## src/rtl/decomp_pkg.sv

```systemverilog
// Shared types and defaults for the decompressor line sequencer.
package decomp_pkg;
  localparam int LINE_W          = 128;
  localparam int LINE_CNT_W_DFLT = 10;

  typedef enum logic [2:0] {IDLE, PRIME, RUN, STALL, RAW, DONE} seq_state_e;
endpackage

```

## src/rtl/line_skid_buf.sv

```systemverilog
// Two-entry valid/ready line buffer with occupancy; a push while full with no pop is dropped and flagged.
module line_skid_buf
  import decomp_pkg::*;
#(
  parameter int W     = LINE_W,
  parameter int DEPTH = 2
) (
  input  logic         clk_i,
  input  logic         reset_i,
  input  logic         wr_vld_i,
  input  logic [W-1:0] wr_dat_i,
  output logic         wr_err_o,
  output logic         rd_vld_o,
  output logic [W-1:0] rd_dat_o,
  input  logic         rd_rdy_i,
  output logic [1:0]   occ_o,
  output logic         full_o
);
  logic [W-1:0] mem_q [2];
  logic         rd_ptr_q, wr_ptr_q;
  logic [1:0]   occ_q, occ_d;
  logic         push, pop;

  always_comb begin
    full_o   = (occ_q == 2'(DEPTH));
    rd_vld_o = (occ_q != 2'd0);
    pop      = rd_vld_o && rd_rdy_i;
    // A pop in the same cycle frees the slot, so a full buffer can still take a write.
    push     = wr_vld_i && (!full_o || pop);
    wr_err_o = wr_vld_i && !push;
    occ_d    = occ_q + {1'b0, push} - {1'b0, pop};
    rd_dat_o = rd_vld_o ? mem_q[rd_ptr_q] : '0;
    occ_o    = occ_q;
  end

  always_ff @(posedge clk_i) begin
    if (reset_i) begin
      mem_q[0] <= '0;
      mem_q[1] <= '0;
      rd_ptr_q <= 1'b0;
      wr_ptr_q <= 1'b0;
      occ_q    <= 2'd0;
    end else begin
      if (push) begin
        mem_q[wr_ptr_q] <= wr_dat_i;
        wr_ptr_q        <= ~wr_ptr_q;
      end
      if (pop) rd_ptr_q <= ~rd_ptr_q;
      occ_q <= occ_d;
    end
  end
endmodule

```

## src/rtl/decomp_line_sequencer.sv

```systemverilog
// Feeds one block of lines through the word decompressor (or bypasses it for raw blocks) into a skid buffer.
// DECOMP_SEQ_PERF_EN adds saturating stall/backpressure cycle counters.
module decomp_line_sequencer
  import decomp_pkg::*;
#(
  parameter int WIDTH_DATA_IN = LINE_W,
  parameter int LINE_CNT_W    = LINE_CNT_W_DFLT,
  parameter int SKID_DEPTH    = 2
) (
  input  logic                     i_clk,
  input  logic                     i_reset,
  input  logic                     i_start,
  input  logic                     i_start_comp,
  input  logic [LINE_CNT_W-1:0]    i_out_lines,
  input  logic                     i_in_valid,
  output logic                     o_in_ready,
  input  logic [WIDTH_DATA_IN-1:0] i_in_data,
  output logic                     o_dec_en,
  output logic                     o_dec_update,
  output logic [WIDTH_DATA_IN-1:0] o_dec_data,
  output logic                     o_comp_flag,
  input  logic                     i_dec_need,
  input  logic                     i_dec_valid,
  input  logic [WIDTH_DATA_IN-1:0] i_dec_data,
  output logic                     o_out_valid,
  input  logic                     i_out_ready,
  output logic [WIDTH_DATA_IN-1:0] o_out_data,
  output logic                     o_out_last,
  output logic                     o_busy,
  output logic                     o_done
`ifdef DECOMP_SEQ_PERF_EN
  ,
  output logic [31:0]              o_stall_cycles,
  output logic [31:0]              o_bp_cycles
`endif
);
  localparam logic [LINE_CNT_W-1:0] CNT_ONE = 1;

  seq_state_e               state_q, state_d;
  logic                     err_q;
  logic [LINE_CNT_W-1:0]    lines_q, out_cnt_q, out_cnt_d, wr_cnt_q, wr_cnt_d;
  logic [1:0]               occ;
  logic                     skid_full, skid_wr_vld, skid_wr_err;
  logic [WIDTH_DATA_IN-1:0] skid_wr_dat;
  logic                     comp_act, in_fire, pop, wr_room, bp, start_ok;

  always_comb begin
    state_d    = state_q;
    o_in_ready = 1'b0;
    o_dec_en   = 1'b0;
    comp_act   = 1'b0;
    // One slot stays free for a line already in flight from the decompressor.
    bp         = (occ != 2'd0) && !i_out_ready;
    wr_room    = (wr_cnt_q != lines_q);
    start_ok   = (state_q == IDLE) && i_start;
    case (state_q)
      IDLE: begin
        if (i_start) begin
          if (i_out_lines == '0)  state_d = DONE;
          else if (i_start_comp)  state_d = PRIME;
          else                    state_d = RAW;
        end
      end
      PRIME: begin
        comp_act   = 1'b1;
        o_dec_en   = 1'b1;
        o_in_ready = !skid_full;
        if (i_in_valid && !skid_full) state_d = RUN;
      end
      RUN: begin
        comp_act   = 1'b1;
        o_dec_en   = !bp;
        o_in_ready = i_dec_need && !skid_full;
        if (i_dec_need && !i_in_valid) state_d = STALL;
      end
      STALL: begin
        comp_act   = 1'b1;
        o_in_ready = !skid_full;
        if (i_in_valid && !skid_full) state_d = RUN;
      end
      RAW:     o_in_ready = !skid_full && wr_room;
      DONE:    state_d = IDLE;
      default: state_d = IDLE;
    endcase

    in_fire      = i_in_valid && o_in_ready;
    pop          = o_out_valid && i_out_ready;
    o_out_last   = o_out_valid && (out_cnt_q == lines_q - CNT_ONE);
    if (pop && o_out_last && (state_q != IDLE) && (state_q != DONE)) state_d = DONE;

    skid_wr_vld  = comp_act ? (i_dec_valid && wr_room) : ((state_q == RAW) && in_fire);
    skid_wr_dat  = comp_act ? i_dec_data : i_in_data;
    o_dec_update = comp_act && in_fire;
    o_dec_data   = o_dec_update ? i_in_data : '0;
    o_comp_flag  = comp_act;
    o_busy       = (state_q != IDLE) || err_q;
    o_done       = (state_q == DONE);
    out_cnt_d    = out_cnt_q + (pop ? CNT_ONE : '0);
    wr_cnt_d     = wr_cnt_q + ((skid_wr_vld && !skid_wr_err) ? CNT_ONE : '0);
  end

  always_ff @(posedge i_clk) begin
    if (i_reset) begin
      state_q   <= IDLE;
      err_q     <= 1'b0;
      lines_q   <= '0;
      out_cnt_q <= '0;
      wr_cnt_q  <= '0;
    end else begin
      state_q <= state_d;
      err_q   <= err_q || skid_wr_err;
      if (start_ok) begin
        lines_q   <= i_out_lines;
        out_cnt_q <= '0;
        wr_cnt_q  <= '0;
      end else begin
        out_cnt_q <= out_cnt_d;
        wr_cnt_q  <= wr_cnt_d;
      end
    end
  end

  line_skid_buf #(.W(WIDTH_DATA_IN), .DEPTH(SKID_DEPTH)) u_skid (
    .clk_i    (i_clk),
    .reset_i  (i_reset),
    .wr_vld_i (skid_wr_vld),
    .wr_dat_i (skid_wr_dat),
    .wr_err_o (skid_wr_err),
    .rd_vld_o (o_out_valid),
    .rd_dat_o (o_out_data),
    .rd_rdy_i (i_out_ready),
    .occ_o    (occ),
    .full_o   (skid_full)
  );

  a_no_overflow: assert property (@(posedge i_clk) disable iff (i_reset) !skid_wr_err);

`ifdef DECOMP_SEQ_PERF_EN
  logic [31:0] stall_cnt_q, bp_cnt_q;

  always_ff @(posedge i_clk) begin
    if (i_reset || start_ok) begin
      stall_cnt_q <= '0;
      bp_cnt_q    <= '0;
    end else begin
      if ((state_q == STALL) && (stall_cnt_q != '1)) stall_cnt_q <= stall_cnt_q + 32'd1;
      if ((state_q != IDLE) && bp && (bp_cnt_q != '1)) bp_cnt_q <= bp_cnt_q + 32'd1;
    end
  end

  assign o_stall_cycles = stall_cnt_q;
  assign o_bp_cycles    = bp_cnt_q;
`endif
endmodule

```

## config.mk

```make
export PLATFORM = ihp-sg13g2
export DESIGN_NAME = decomp_line_sequencer
export DESIGN_NICKNAME = d
export VERILOG_FILES = /design/src/rtl/decomp_pkg.sv /design/src/rtl/line_skid_buf.sv /design/src/rtl/decomp_line_sequencer.sv
export SDC_FILE = /design/constraint.sdc
export NUM_CORES = 1
export LEC_CHECK = 0
export BUFFER_PORTS_ARGS = -buffer_cell sg13g2_buf_4
export CORE_ASPECT_RATIO = 1.5
export CORE_MARGIN = 20
export CORE_UTILIZATION = 45
export DETAILED_ROUTE_END_ITERATION = 12
export GPL_TIMING_DRIVEN = 0
export PLACE_DENSITY = 0.68
export SYNTH_ARGS = -nofsm -noshare
export SYNTH_HDL_FRONTEND = slang
export SYNTH_SLANG_ARGS = --single-unit
```

## constraint.sdc

```tcl
create_clock -name i_clk -period 1.97 [get_ports i_clk]
set_input_delay 0.0985 -clock i_clk [delete_from_list [all_inputs] [get_ports i_clk]]
set_output_delay 0.0985 -clock i_clk [all_outputs]
set_load 0.1 [all_outputs]
```

# Word-level counts from Yosys, hierarchy flattened
# Memory sizes are Yosys's and may differ from the RTL's. A register that Yosys moved wholly into a read port is not among the register bits.
# Cells that the tools add are included.
# W data, S select, Z words.
# word_totals
out_inout_bits	264
n_memories	1
reg_bits	38
mem_bits_rw	256
# op_classes
n_eq_ne	16
n_addsub	5
mux	26
reduce_logical	38
bitwise_logic	3
# memory_table
memory	words	word_bits	read_ports	rd_ports_with_merged_regs	write_ports	line	rtl
u_skid.mem_q	2	128	1	1	2	line_skid_buf.sv:19	logic [W-1:0] mem_q [2];
# ops
op	n
$mux W128	4
$reduce_or A128 Y1	1
$add A10 B1 Y10	2
$logic_and A1 B1 Y1	18
$mux W3	6
$mux W1	13
$pmux W3 S4	1
$eq A10 B10 Y1	1
$logic_not A10 Y1	1
$ne A10 B10 Y1	1
$sub A10 B1 Y10 const B	1
$reduce_and A4 Y1	2
$eq A3 B2 Y1 const B	2
$eq A3 B3 Y1 const B	2
$logic_not A1 Y1	6
$ne A2 B2 Y1 const B	3
$ne A3 B3 Y1 const B	2
$reduce_or A2 Y1	3
$eq A3 B1 Y1 const B	1
$logic_not A3 Y1	1
$logic_or A1 B1 Y1	3
$ne A3 B1 Y1 const B	1
$ne A3 B2 Y1 const B	1
$not A1 Y1	3
9 further kinds	9

# Depth between registers and ports, before layout
# Gate-level depths: netlist of run 1.
# logic_depth
ltp_word	14
ltp_mapped	13

# Hierarchy
# From an unflattened synthesis of run 1, not the netlist that was laid out.
# hier_totals
hier_cells	2104
area_unflattened_um2	31452.6
# by_module_without_submodules
mod	area_each_um2	seq_area_each_um2	cells_per_inst	instances
line_skid_buf	23864.8	12786.1	1563	1
decomp_line_sequencer	7587.8	1665.6	541	1

# Least setup slack after synthesis of run 1
# No wires, ideal clock.
# synth_timing
path_kind	reg-to-output
from	register u_skid.occ_q[0], in the netlist u_skid.occ_o[0]
to	output o_dec_en
slack_ps	380
arrival_time_ps	1491
n_path_buf	2
stages_incl_launch_ff	8
required_ps	1871
path_cell_list	dfrbpq_1 -> buf_8 -> nor2_1 -> buf_1 -> inv_1 -> nand2_1 -> nand3_1 -> a21oi_1
# synth_via
elab_chain_len	4
# synth_rtl
element	line	rtl
from (decl)	line_skid_buf.sv:21	logic [1:0] occ_q, occ_d;
from (signal assigned)	line_skid_buf.sv:42	occ_q <= 2'd0;
from (signal assigned)	line_skid_buf.sv:49	occ_q <= occ_d;
$reduce_bool A2 Y1	n/a	
named net o_out_valid	decomp_line_sequencer.sv:25	output logic o_out_valid,
$logic_and A1 B1 Y1	decomp_line_sequencer.sv:53	bp = (occ != 2'd0) && !i_out_ready;
$logic_not A1 Y1	decomp_line_sequencer.sv:72	o_dec_en = !bp;
$pmux W1 S2	decomp_line_sequencer.sv:56	case (state_q)
to (decl)	decomp_line_sequencer.sv:18	output logic o_dec_en,
# The timed path passes the listed nets, and every way through them passes these cells.

# Final worst setup path of run 1
# layout_timing
from	register u_skid.occ_q[0], in the netlist u_skid.occ_o[0]
to	output o_dec_data[64]
# layout_via
elab_chain_len	7
elab_cells_between_ends	8
cone_classes	eq/ne (1); mux (2); reduce/logical (5)
# layout_rtl
element	line	rtl
$eq A2 B2 Y1 (*)	line_skid_buf.sv:25	full_o = (occ_q == 2'(DEPTH));
$logic_not A1 Y1 (*)	n/a	
$logic_and A1 B1 Y1 (on tied branches)	decomp_line_sequencer.sv:73, decomp_line_sequencer.sv:81	
$pmux W1 S3 (*)	decomp_line_sequencer.sv:56	
$logic_and A1 B1 Y1 (*)	decomp_line_sequencer.sv:86	in_fire = i_in_valid && o_in_ready;
$logic_and A1 B1 Y1 (*)	decomp_line_sequencer.sv:93	o_dec_update = comp_act && in_fire;
$mux W128 (*)	decomp_line_sequencer.sv:94	o_dec_data = o_dec_update ? i_in_data : '0;
to (decl)	decomp_line_sequencer.sv:20	output logic [WIDTH_DATA_IN-1:0] o_dec_data,
# Every way passes the cells marked *; elsewhere a longest branch is shown, timed or not.

==> results.ini, run 1 <==
[status]
status = complete, no violations

[routing]
drtIter0Drc = 918
wl_per_cell_um = 33.1
ant_nets = 0
vias_per_cell = 5.68
wirelength_um = 108000
drt-pass1-iter-count = 4
drcViolationCount = 0
vias = 18500

[finish]
antenna_cells = 0
final_layout_size_suffix_gt1_share_pct = 23.2
finalNonFillerCells = 3261
final_net_count = 3533
synthToLayoutAreaGrowth_pct = 44.8
nFillCells = 3772

[clock_network]
clkTransAtPathRegs_ns = 0.03
clk_path_buf_depth = 3
cts_made_buffers = 46
cts_htree_levels = 3
cts_tree = done
clockRootBuffer = buf_16
clkSinkCount = 295
clock_latency_ns = 0.28

[power]
total_power_mw = 17.9
p_seq_share_pct = 48.2
pwr-share-comb_pct = 20.8
clockPowerShare_pct = 31.0
power_density_nw_per_um2 = 361
power_switching_mw = 4.19
p_sw_share_pct = 23.4
vdd_ir_drop_max_mv = 11.4
p_leak_nw = 1980
p_int_mw = 13.7

[timing]
fin_skew_ns = 0.00724
hold_slack_ns = 0.0388
slew_violations = 0
clock.fmax_mhz = 538
max_slew_margin_pct = 85.8
min_period_over_period_pct = 94.4
tightest_slew_ns = 0.356
hold_viol_final = 0
finalSetupViolCount = 0
period_minus_slack_ns = 1.86
drv_fanout = 0

[floorplanning]
tap-cell-count = 0
core.rowCount = 88
die_h_um = 378
core_area_um2 = 74700
fp.dieArea_um2 = 100000
dieWidth_um = 265
start_util_pct = 45.8
io_pins = 538

[logic_synthesis]
ys_ff_latch = 295
synth_top_area_cell = dfrbpq_1
synth_area_um2 = 34200
synth_common_cells = 295 x dfrbpq_1, 284 x a21oi_1, 260 x nor2b_1
synth_most_common_cell = dfrbpq_1
ys_seq_area_share_pct = 42.2
avgSynthCellArea_um2 = 15.8
synth_top_area_share_pct = 42.2
synthFlopType = dfrbpq_1
yosysWarnings = 1
syn_inst = 2170
synthTopCellsByArea = dfrbpq_1 42%, a21oi_1 7.5%, nor2b_1 6.9%
yosys.cell_types.count = 34

[hold_path]
holdPathStages = 3
hold_end = u_skid.mem_q[0][85]
hp-start = i_dec_data[85]
hold_path_class = primary input to flop

[critical_path]
r2r_start = state_q[0]
arrival_ns = 1.76
rrSetupSlack_ns = 0.13
start_kind = flop
cp_max_fo = 8
end_kind = output port
required_ns = 1.87
rr_worst_depth = 15
r2r_end = u_skid.mem_q[1][92]
crit_type = flop to output port

[placement]
gp_congestion = 0.621
placed_cells = 3176
io_buffers = 535
hpwl_um = 88800

[grt]
first_global_vias = 19400
grt_use_total_pct = 13.8
grt_pass1_wl_um = 155000
gr-total-overflow = 0
grt_start_max_net_pins = 9
antenna_found_initial = 0

[job]
maxCapViolCount = 0

[power by group through the flow]
stage                     sequential, mW  clock (mW)  combinational, mW
after detailed placement            8.69           0               3.44
after floorplan                     8.66           0               2.12
after global routing                8.64        5.77               3.99
after global placement              8.67           0               3.20
final                               8.63        5.54               3.73
after CTS                           8.62        5.55               3.60
[through the flow]
step                setup WS [ns]  util (%)  setup TNS [ns]  area [um^2]
finish                      0.110      66.3               0        49600
global route             -0.00163      66.3        -0.00163        49600
CTS                      0.000346      65.5               0        48900
detailed placement         -0.717      60.8         -127.12        45400
global placement           -0.168      59.1           -3.13        44100
floorplan                   0.380         -               0        36400
[layout make-up]
type,instances,area [um^2],share of cell area [%]
buffer,213,2870,5.79
clock buffer,49,2220,4.49
clock inverter,1,5.44,0.0110
inverter,19,103,0.209
multi-input combinational,1640,17000,34.2
sequential,295,14500,29.2
tie,295,2140,4.32
timing repair buffer,749,10800,21.8
[layout by cell type, fill, tap and decap left out]
| cell | netlist | routed |
|---|---|---|
| nor2b_1 | 260 | 260 |
| buf_1 | 139 | 233 |
| dfrbpq_2 | 0 | 2 |
| dlygate4sd3_1 | 0 | 32 |
| nand3b_1 | 128 | 128 |
| buf_4 | 13 | 511 |
| and2_1 | 137 | 136 |
| o21ai_1 | 140 | 140 |
| and3_1 | 2 | 2 |
| a21oi_1 | 284 | 284 |
| nand3_1 | 11 | 11 |
| nand2_1 | 165 | 164 |
| nor2_2 | 1 | 2 |
| buf_8 | 15 | 107 |
| xnor2_1 | 16 | 16 |
| nand2b_1 | 137 | 137 |
| mux2_1 | 129 | 129 |
| inv_1 | 19 | 20 |
| buf_2 | 27 | 57 |
| nor3_2 | 1 | 2 |
| tiehi | 1 | 295 |
| or4_1 | 5 | 5 |
| dfrbpq_1 | 295 | 293 |
| nor4_1 | 9 | 7 |
| nor3_1 | 9 | 8 |
| nand2_2 | 0 | 1 |
| xor2_1 | 16 | 16 |
| buf_16 | 21 | 71 |
| or3_1 | 2 | 2 |
| or2_1 | 6 | 6 |
| a221oi_1 | 5 | 5 |
| a21o_1 | 129 | 129 |
| and4_1 | 1 | 1 |
| nor4_2 | 1 | 3 |
| a22oi_1 | 1 | 1 |
| nor2_1 | 37 | 36 |
| nand4_1 | 8 | 8 |
| and2_2 | 0 | 1 |
[routing by layer]
layer | up-vias | track usage (%) | wire [um]
Metal1 | 9450 | - | -
Metal5 | - | 0 | 49
Metal2 | 8613 | 32.7 | 54400
Metal3 | 455 | 23.1 | 50400
Metal4 | 7 | 0.294 | 3040
[cells by family after synthesis]
kind of cell | after synthesis | synth area share, %
XOR/XNOR | 32 | 1.36
other | 1 | 0.0212
buffers and inverters | 234 | 8.33
flip-flops | 295 | 42.2
AO/OA/AOI/OAI | 559 | 16.3
AND/OR/NAND/NOR | 920 | 25.0
multiplexers | 129 | 6.84
[how the worst max path moves through the flow]
stage | start | slack (ns) | to | depth (start not counted)
finish | u_skid.occ_o[0] | 0.11 | o_dec_data[64] | 12
global route | u_skid.occ_o[0] | -0.002 | o_dec_data[12] | 12
CTS | state_q[0] | 0.0003 | u_skid.mem_q[1][115] | 17
detailed placement | state_q[0] | -0.72 | u_skid.mem_q[0][4] | 14
global placement | u_skid.occ_o[0] | -0.17 | o_dec_data[76] | 9
floorplan | u_skid.occ_o[0] | 0.38 | o_dec_en | 7
[timing repair]
action	in CTS	in global routing
setup endpoints to repair	433	372
hold buffers	30	2
pin swaps	4	11
setup buffers	3	2
hold endpoints to repair	30	2
resized for setup	153	89
[registers in the layout, summed over array words and instances, names as in the netlist, named ones only]
name and flops:
u_skid.mem_q 256, lines_q 10, out_cnt_q 10, wr_cnt_q 10, state_q 3, u_skid.occ_o 2, err_q 1, u_skid.rd_ptr_q 1
u_skid.wr_ptr_q 1
[worst max-delay path, cell delays in order (launching register included)]
cell	delay (ns)
dfrbpq_1	0.18
buf_8	0.08
nand2b_1	0.08
buf_8	0.08
nand2_2	0.06
nor3_2	0.18
buf_2	0.14
buf_8	0.08
buf_8	0.11
buf_4	0.13
buf_8	0.09
and2_1	0.10
buf_4	0.16
No activity file was read; power rests on OpenSTA's default activity.
==> run 2: changes to the inputs <==
--- a/config.mk
+++ b/config.mk
@@ -6,12 +6,13 @@
 export NUM_CORES = 1
 export LEC_CHECK = 0
 export BUFFER_PORTS_ARGS = -buffer_cell sg13g2_buf_4
+export CAP_MARGIN = 20
 export CORE_ASPECT_RATIO = 1.5
 export CORE_MARGIN = 20
-export CORE_UTILIZATION = 45
+export CORE_UTILIZATION = 52
 export DETAILED_ROUTE_END_ITERATION = 12
 export GPL_TIMING_DRIVEN = 0
-export PLACE_DENSITY = 0.68
+export PLACE_DENSITY = 0.77
 export SYNTH_ARGS = -nofsm -noshare
 export SYNTH_HDL_FRONTEND = slang
 export SYNTH_SLANG_ARGS = --single-unit
==> run 2 against run 1 <==
  * Die area is 12% lower
  * Clock skew grew 0.0021 ns
  * Setup slack worse by 0.035 ns
  * Sequential cell count is the same
  * Sequential share of layout area grew 0.49 points
  * Cell area decreased by 1.7%
  * Largest cell class unchanged
  * Via count is 2.3% higher
  * Largest power group unchanged
  * Routed wire length fell by 2.0%
  * Critical path type is now flop to flop
  * Combinational power decreased by 2%
==> results.ini, run 2 (same netlist as run 1, synthesis figures left out) <==
[status]
status = complete, no violations

[routing]
wl_per_cell_um = 32.5  ; -1.6%
drcViolationCount = 0  ; unchanged
dr_wl_metal3_um = 49400  ; -1.9%
drtIter0Drc = 1253  ; +36%
ant_nets = 0  ; unchanged
drt-pass1-iter-count = 5  ; +1
vias = 18900  ; +2.3%
wl_metal2_um = 50500  ; -7.3%
metal4_length_um = 5850  ; +92%
vias_per_cell = 5.83  ; +2.6%
wirelength_um = 106000  ; -2.0%

[grt]
grt_start_max_net_pins = 9  ; unchanged
antenna_found_initial = 0  ; unchanged
grt_pass1_wl_um = 152000  ; -2.0%
grt_use_total_pct = 15.3  ; +1.5 points
first_global_vias = 19200  ; -1.0%
gr-total-overflow = 0  ; unchanged

[placement]
placed_cells = 3176  ; unchanged
io_buffers = 535  ; unchanged
gp_congestion = 0.618  ; -0.37%
hpwl_um = 86900  ; -2.2%
dpl_cell_area_um2 = 45400  ; unchanged

[power]
p_leak_nw = 1400  ; -29%
clockPowerShare_pct = 31.0  ; about the same
power_switching_mw = 4.17  ; -0.45%
power_density_nw_per_um2 = 365  ; +1.2%
p_seq_share_pct = 48.4  ; +0.2 points
p_int_mw = 13.6  ; -0.48%
pwr-share-comb_pct = 20.6  ; -0.2 points
p_sw_share_pct = 23.4  ; about the same
vdd_ir_drop_max_mv = 12.1  ; +6.0%

[critical_path]
rrSetupSlack_ns = 0.08  ; -0.05 ns
critPathSlowestCell = dfrbpq_1
arrival_ns = 2.03  ; +0.27 ns
r2r_end = u_skid.mem_q[0][70]
required_ns = 2.11  ; +0.24 ns
crit_top_cell = buf_8
end_kind = flop
critPathMaxStageDelay_ns = 0.18  ; about the same
crit_type = flop to flop
start_kind = flop
r2r_start = state_q[0]
cp_max_fo = 8  ; unchanged
cp_cell_sequence = buf_8 -> buf_8 -> nor2_2 -> buf_8 -> nand4_1 -> o21ai_1 -> buf_8 -> nand3_1 -> buf_4 -> buf_8 -> or3_1 -> buf_8 -> buf_8 -> buf_16 -> buf_16 -> buf_4 -> o21ai_1
rr_worst_depth = 17  ; +2

[timing]
setup_tns_ns = 0  ; unchanged
period_minus_slack_ns = 1.89  ; +0.0352 ns
fin_skew_ns = 0.00930  ; +0.00206 ns
max_slew_margin_pct = 88.2  ; +2.3 points
slew_violations = 0  ; unchanged
hold_viol_final = 0  ; unchanged
clock.fmax_mhz = 528  ; -1.9%
min_period_over_period_pct = 96.2  ; +1.8 points
tightest_slew_ns = 0.297  ; -0.0588 ns
finalSetupViolCount = 0  ; unchanged
drv_fanout = 0  ; unchanged

[finish]
nFillCells = 2976  ; -21%
final_layout_size_suffix_gt1_share_pct = 23.1  ; -0.11 points
post-route-util_pct = 75.1  ; +8.8 points
final_net_count = 3522  ; -0.31%
final_cell_area_um2 = 48700  ; -1.7%
largest_reg_flops = 256  ; unchanged
layout_commonest_cell = buf_4
final_cell_mix = 567 x buf_4, 295 x dfrbpq_1, 295 x tiehi
antenna_cells = 0  ; unchanged
synthToLayoutAreaGrowth_pct = 42.3
top_register = u_skid.mem_q
finalNonFillerCells = 3250  ; -0.34%

[floorplanning]
fp.dieArea_um2 = 88400  ; -12%
core.rowCount = 82  ; -6.8%
dieWidth_um = 249  ; -5.9%
core_area_um2 = 64900  ; -13%
tap-cell-count = 0  ; unchanged
die_h_um = 354  ; -6.2%
io_pins = 538  ; unchanged
start_util_pct = 52.8  ; +7.0 points

[clock_network]
clkTransAtPathRegs_ns = 0.03  ; about the same
clockRootBuffer = buf_16
cts_htree_levels = 3  ; unchanged
cts_tree = done
clkSinkCount = 295  ; unchanged
cts_made_buffers = 46  ; unchanged
clock_latency_ns = 0.28  ; about the same
clk_path_buf_depth = 3  ; unchanged

[job]
maxCapViolCount = 0  ; unchanged

[hold_path]
hold_path_class = primary input to flop
hold_end = u_skid.mem_q[0][51]
holdPathStages = 3  ; unchanged
hp-start = i_dec_data[51]

-- run 2: how the worst max path moves through the flow --
stage                          from                   end  slack, ns  depth (start not counted)
floorplan           u_skid.occ_o[0]              o_dec_en       0.38                          7
global placement    u_skid.occ_o[0]        o_dec_data[87]     -0.009                          9
detailed placement       state_q[0]  u_skid.mem_q[0][122]      -0.61                         14
CTS                 u_skid.occ_o[0]       o_dec_data[117]     0.0002                         12
global route             state_q[0]   u_skid.mem_q[1][31]      -0.02                         16
finish                   state_q[0]   u_skid.mem_q[0][70]       0.08                         17
-- run 2: routing by layer --
metal   track usage (%)  vias up  part of all wire, %
Metal3             25.2      696                   47
Metal2             36.0     8808                   48
Metal5                0        -                0.018
Metal4             1.26        8                  5.5
Metal1                -     9430                    -
-- run 2: area by class of cell --
type / count / area (um^2) / share of cell area (%)
plain buffers: 215 / 2830 / 5.80
clock buffers: 49 / 2220 / 4.56
clock inverters: 1 / 5.44 / 0.0112
inverters: 19 / 103 / 0.212
multi-input cells: 1640 / 16900 / 34.8
flip-flops and latches: 295 / 14500 / 29.7
tie cells: 295 / 2140 / 4.39
repair buffers: 736 / 10000 / 20.6
-- run 2: what timing repair did --
| action | 4_1_cts | 5_1_grt |
|---|---|---|
| pin swaps | 4 | 11 |
| hold endpoints to repair | 12 | 0 |
| hold buffers | 12 | 0 |
| gates resized for setup | 103 | 68 |
| setup buffers | 6 | 6 |
| endpoints found under the setup margin | 387 | 290 |
-- run 2: critical path: cells and delay by family (launching register included) --
family,cells,cell delay (ns)
buf+inv,11,0.96
simple gates,4,0.42
compound gates,2,0.20
flops,1,0.18
-- run 2: per-stage QoR --
stage / worst slack (ns) / hold slack (ns) / power, mW
after floorplan: 0.380 / 0.204 / 10.8
after global placement: -0.00914 / 0.274 / 11.8
after detailed placement: -0.614 / 0.276 / 12.1
after CTS: 0.000154 / 0.00153 / 17.7
after global routing: -0.0212 / 0.00156 / 18.3
final: 0.0751 / 0.0363 / 17.8
-- run 2: power groups by stage --
stage	combinational, mW	sequential, mW	clock, mW
after floorplan	2.12	8.66	0
after global placement	3.16	8.67	0
after detailed placement	3.42	8.69	0
after CTS	3.53	8.62	5.51
after global routing	3.90	8.64	5.72
final	3.66	8.62	5.52
==> run 3: changes to the inputs <==
--- a/config.mk
+++ b/config.mk
@@ -5,14 +5,15 @@
 export SDC_FILE = /design/constraint.sdc
 export NUM_CORES = 1
 export LEC_CHECK = 0
-export BUFFER_PORTS_ARGS = -buffer_cell sg13g2_buf_4
 export CAP_MARGIN = 20
 export CORE_ASPECT_RATIO = 1.5
 export CORE_MARGIN = 20
 export CORE_UTILIZATION = 52
 export DETAILED_ROUTE_END_ITERATION = 12
+export DONT_BUFFER_PORTS = 1
 export GPL_TIMING_DRIVEN = 0
-export PLACE_DENSITY = 0.77
+export PLACE_DENSITY = 0.74
+export SKIP_LAST_GASP = 1
 export SYNTH_ARGS = -nofsm -noshare
 export SYNTH_HDL_FRONTEND = slang
 export SYNTH_SLANG_ARGS = --single-unit
==> run 3 against run 2 <==
  * Clock-buffer cell count unchanged
  * Critical path type unchanged
  * Combinational power shrank 5.5%
  * Largest power group unchanged
  * Register-to-register slack about the same
  * Setup slack got worse by 0.0037 ns
==> results.ini, run 3 (same netlist as run 1, synthesis figures left out) <==
[status]
status = complete, no violations

[routing]
ant_nets = 0  ; unchanged
drt-pass1-iter-count = 5  ; unchanged
vias_per_cell = 6.38  ; +9.5%
wl_per_cell_um = 36.8  ; +13%
drtIter0Drc = 1415  ; +13%
wirelength_um = 107000  ; +0.85%
vias = 18500  ; -2.3%
drcViolationCount = 0  ; unchanged

[finish]
final_cell_area_um2 = 44700  ; -8.3%
final_layout_size_suffix_gt1_share_pct = 15.9  ; -7.2 points
layout_commonest_cell = tiehi
final_net_count = 3170  ; -10%
antenna_cells = 0  ; unchanged
final_cell_mix = 295 x tiehi, 291 x dfrbpq_1, 260 x nor2b_1
largest_reg_flops = 256  ; unchanged
top_register = u_skid.mem_q
synthToLayoutAreaGrowth_pct = 30.5

[clock_network]
clock_latency_ns = 0.28  ; about the same
clockRootBuffer = buf_16
cts_tree = done
cts_made_buffers = 46  ; unchanged
clk_path_buf_depth = 3  ; unchanged
clkSinkCount = 295  ; unchanged
cts_htree_levels = 3  ; unchanged
clkTransAtPathRegs_ns = 0.03  ; about the same

[grt]
grt_pass1_wl_um = 150000  ; -1.3%
grt_use_total_pct = 15.2  ; -0.11 points
first_global_vias = 18200  ; -5.0%
grt_start_max_net_pins = 11  ; +2
gr-total-overflow = 0  ; unchanged
antenna_found_initial = 0  ; unchanged

[critical_path]
crit_start = lines_q[3]
start_kind = flop
rrSetupSlack_ns = 0.07  ; about the same
r2r_start = lines_q[3]
rr_worst_depth = 18  ; +1
required_ns = 2.12  ; about the same
crit_type = flop to flop
r2r_end = u_skid.mem_q[1][112]
cp-endpoint = u_skid.mem_q[1][112]
cp_max_fo = 8  ; unchanged
arrival_ns = 2.05  ; +0.02 ns
end_kind = flop

[timing]
fin_skew_ns = 0.00474  ; -0.00457 ns
tightest_slew_ns = 1.00  ; +0.704 ns
setup_tns_ns = 0  ; unchanged
rsz0062_at_grt = true
hold_viol_final = 0  ; unchanged
finalSetupViolCount = 0  ; unchanged
drv_fanout = 0  ; unchanged
max_slew_margin_pct = 60.1  ; -28 points
min_period_over_period_pct = 96.4  ; +0.19 points
clock.fmax_mhz = 527  ; -0.19%
slew_violations = 0  ; unchanged
period_minus_slack_ns = 1.90  ; +0.00367 ns
hold_slack_ns = 0.00726  ; -0.0290 ns

[floorplanning]
io_pins = 538  ; unchanged
fp.dieArea_um2 = 88400  ; unchanged
tap-cell-count = 0  ; unchanged
core.rowCount = 82  ; unchanged
die_h_um = 354  ; unchanged
dieWidth_um = 249  ; unchanged
core_area_um2 = 64900  ; unchanged
start_util_pct = 52.8  ; unchanged

[placement]
hpwl_um = 80100  ; -7.9%
io_buffers = 0  ; -100%
gp_congestion = 0.644  ; +4.2%
dpl_cell_area_um2 = 37600  ; -17%

[hold_path]
hold_path_class = primary input to flop

[power]
vdd_ir_drop_max_mv = 12.1  ; +0.22%
power_density_nw_per_um2 = 395  ; +8.0%
total_power_mw = 17.6  ; -0.94%
p_leak_nw = 1620  ; +16%

[job]
maxCapViolCount = 0  ; unchanged

==> run 3: through the flow <==
step,utilization [%],setup slack [ns],instances
floorplan,-,0.380,2464
global placement,56.1,-0.220,2464
detailed placement,58.0,-0.908,2634
CTS,68.2,-0.253,2883
global route,68.9,-0.0301,2898
finish,68.9,0.0714,2898
==> run 3: worst min-delay path by stage <==
stage | start | end | slack, ns | cells after the start
6_report | i_dec_data[127] | u_skid.mem_q[0][127] | 0.007 | 2
5_1_grt | i_in_data[105] | u_skid.mem_q[0][105] | 0.003 | 3
4_1_cts | i_in_data[112] | u_skid.mem_q[0][112] | 0.0005 | 3
3_5_place_dp | i_out_lines[1] | lines_q[1] | 0.22 | 2
3_3_place_gp | i_out_lines[3] | lines_q[3] | 0.21 | 2
2_1_floorplan | i_out_lines[0] | lines_q[0] | 0.20 | 2
==> run 3: layout make-up <==
| type | count | area, um^2 |
|---|---|---|
| Sequential cell | 295 | 14500 |
| Multi-Input combinational cell | 1640 | 17800 |
| Clock inverter | 1 | 5.44 |
| Fill cell | 2934 | 20200 |
| Inverter | 19 | 105 |
| Tie cell | 295 | 2140 |
| Timing Repair Buffer | 390 | 5210 |
| Clock buffer | 49 | 2220 |
| Buffer | 209 | 2720 |
==> run 3: routing by layer <==
layer	up-vias	global-route usage, %	wire length (um)
Metal5	-	0	209
Metal4	26	1.06	7000
Metal3	954	25.0	49600
Metal2	8810	36.0	49900
Metal1	8708	-	-
==> run 3: timing repair <==
action,4_1_cts,5_1_grt
resized for setup,308,91
endpoints found under the setup margin,491,423
pin swaps,18,29
hold buffers,187,0
setup buffers,13,13
hold endpoints to repair,137,0
==> run 3: where the power goes <==
part	internal, mW	switching (mW)
registers	8.53	0.102
clock network	3.62	1.93
logic	1.30	2.15
==> run 3: critical path, cell delays in order, from the launching register on <==
cell and delay [ns]:
dfrbpq_1 0.18, buf_8 0.08, xor2_1 0.11, nor4_2 0.16, nand4_1 0.13, buf_4 0.11
buf_8 0.08, nand3_1 0.05, buf_4 0.10, buf_8 0.07, nor3_2 0.03, buf_8 0.09
buf_8 0.07, buf_8 0.07, buf_16 0.07, buf_16 0.07, buf_16 0.07, buf_16 0.08
mux2_1 0.14
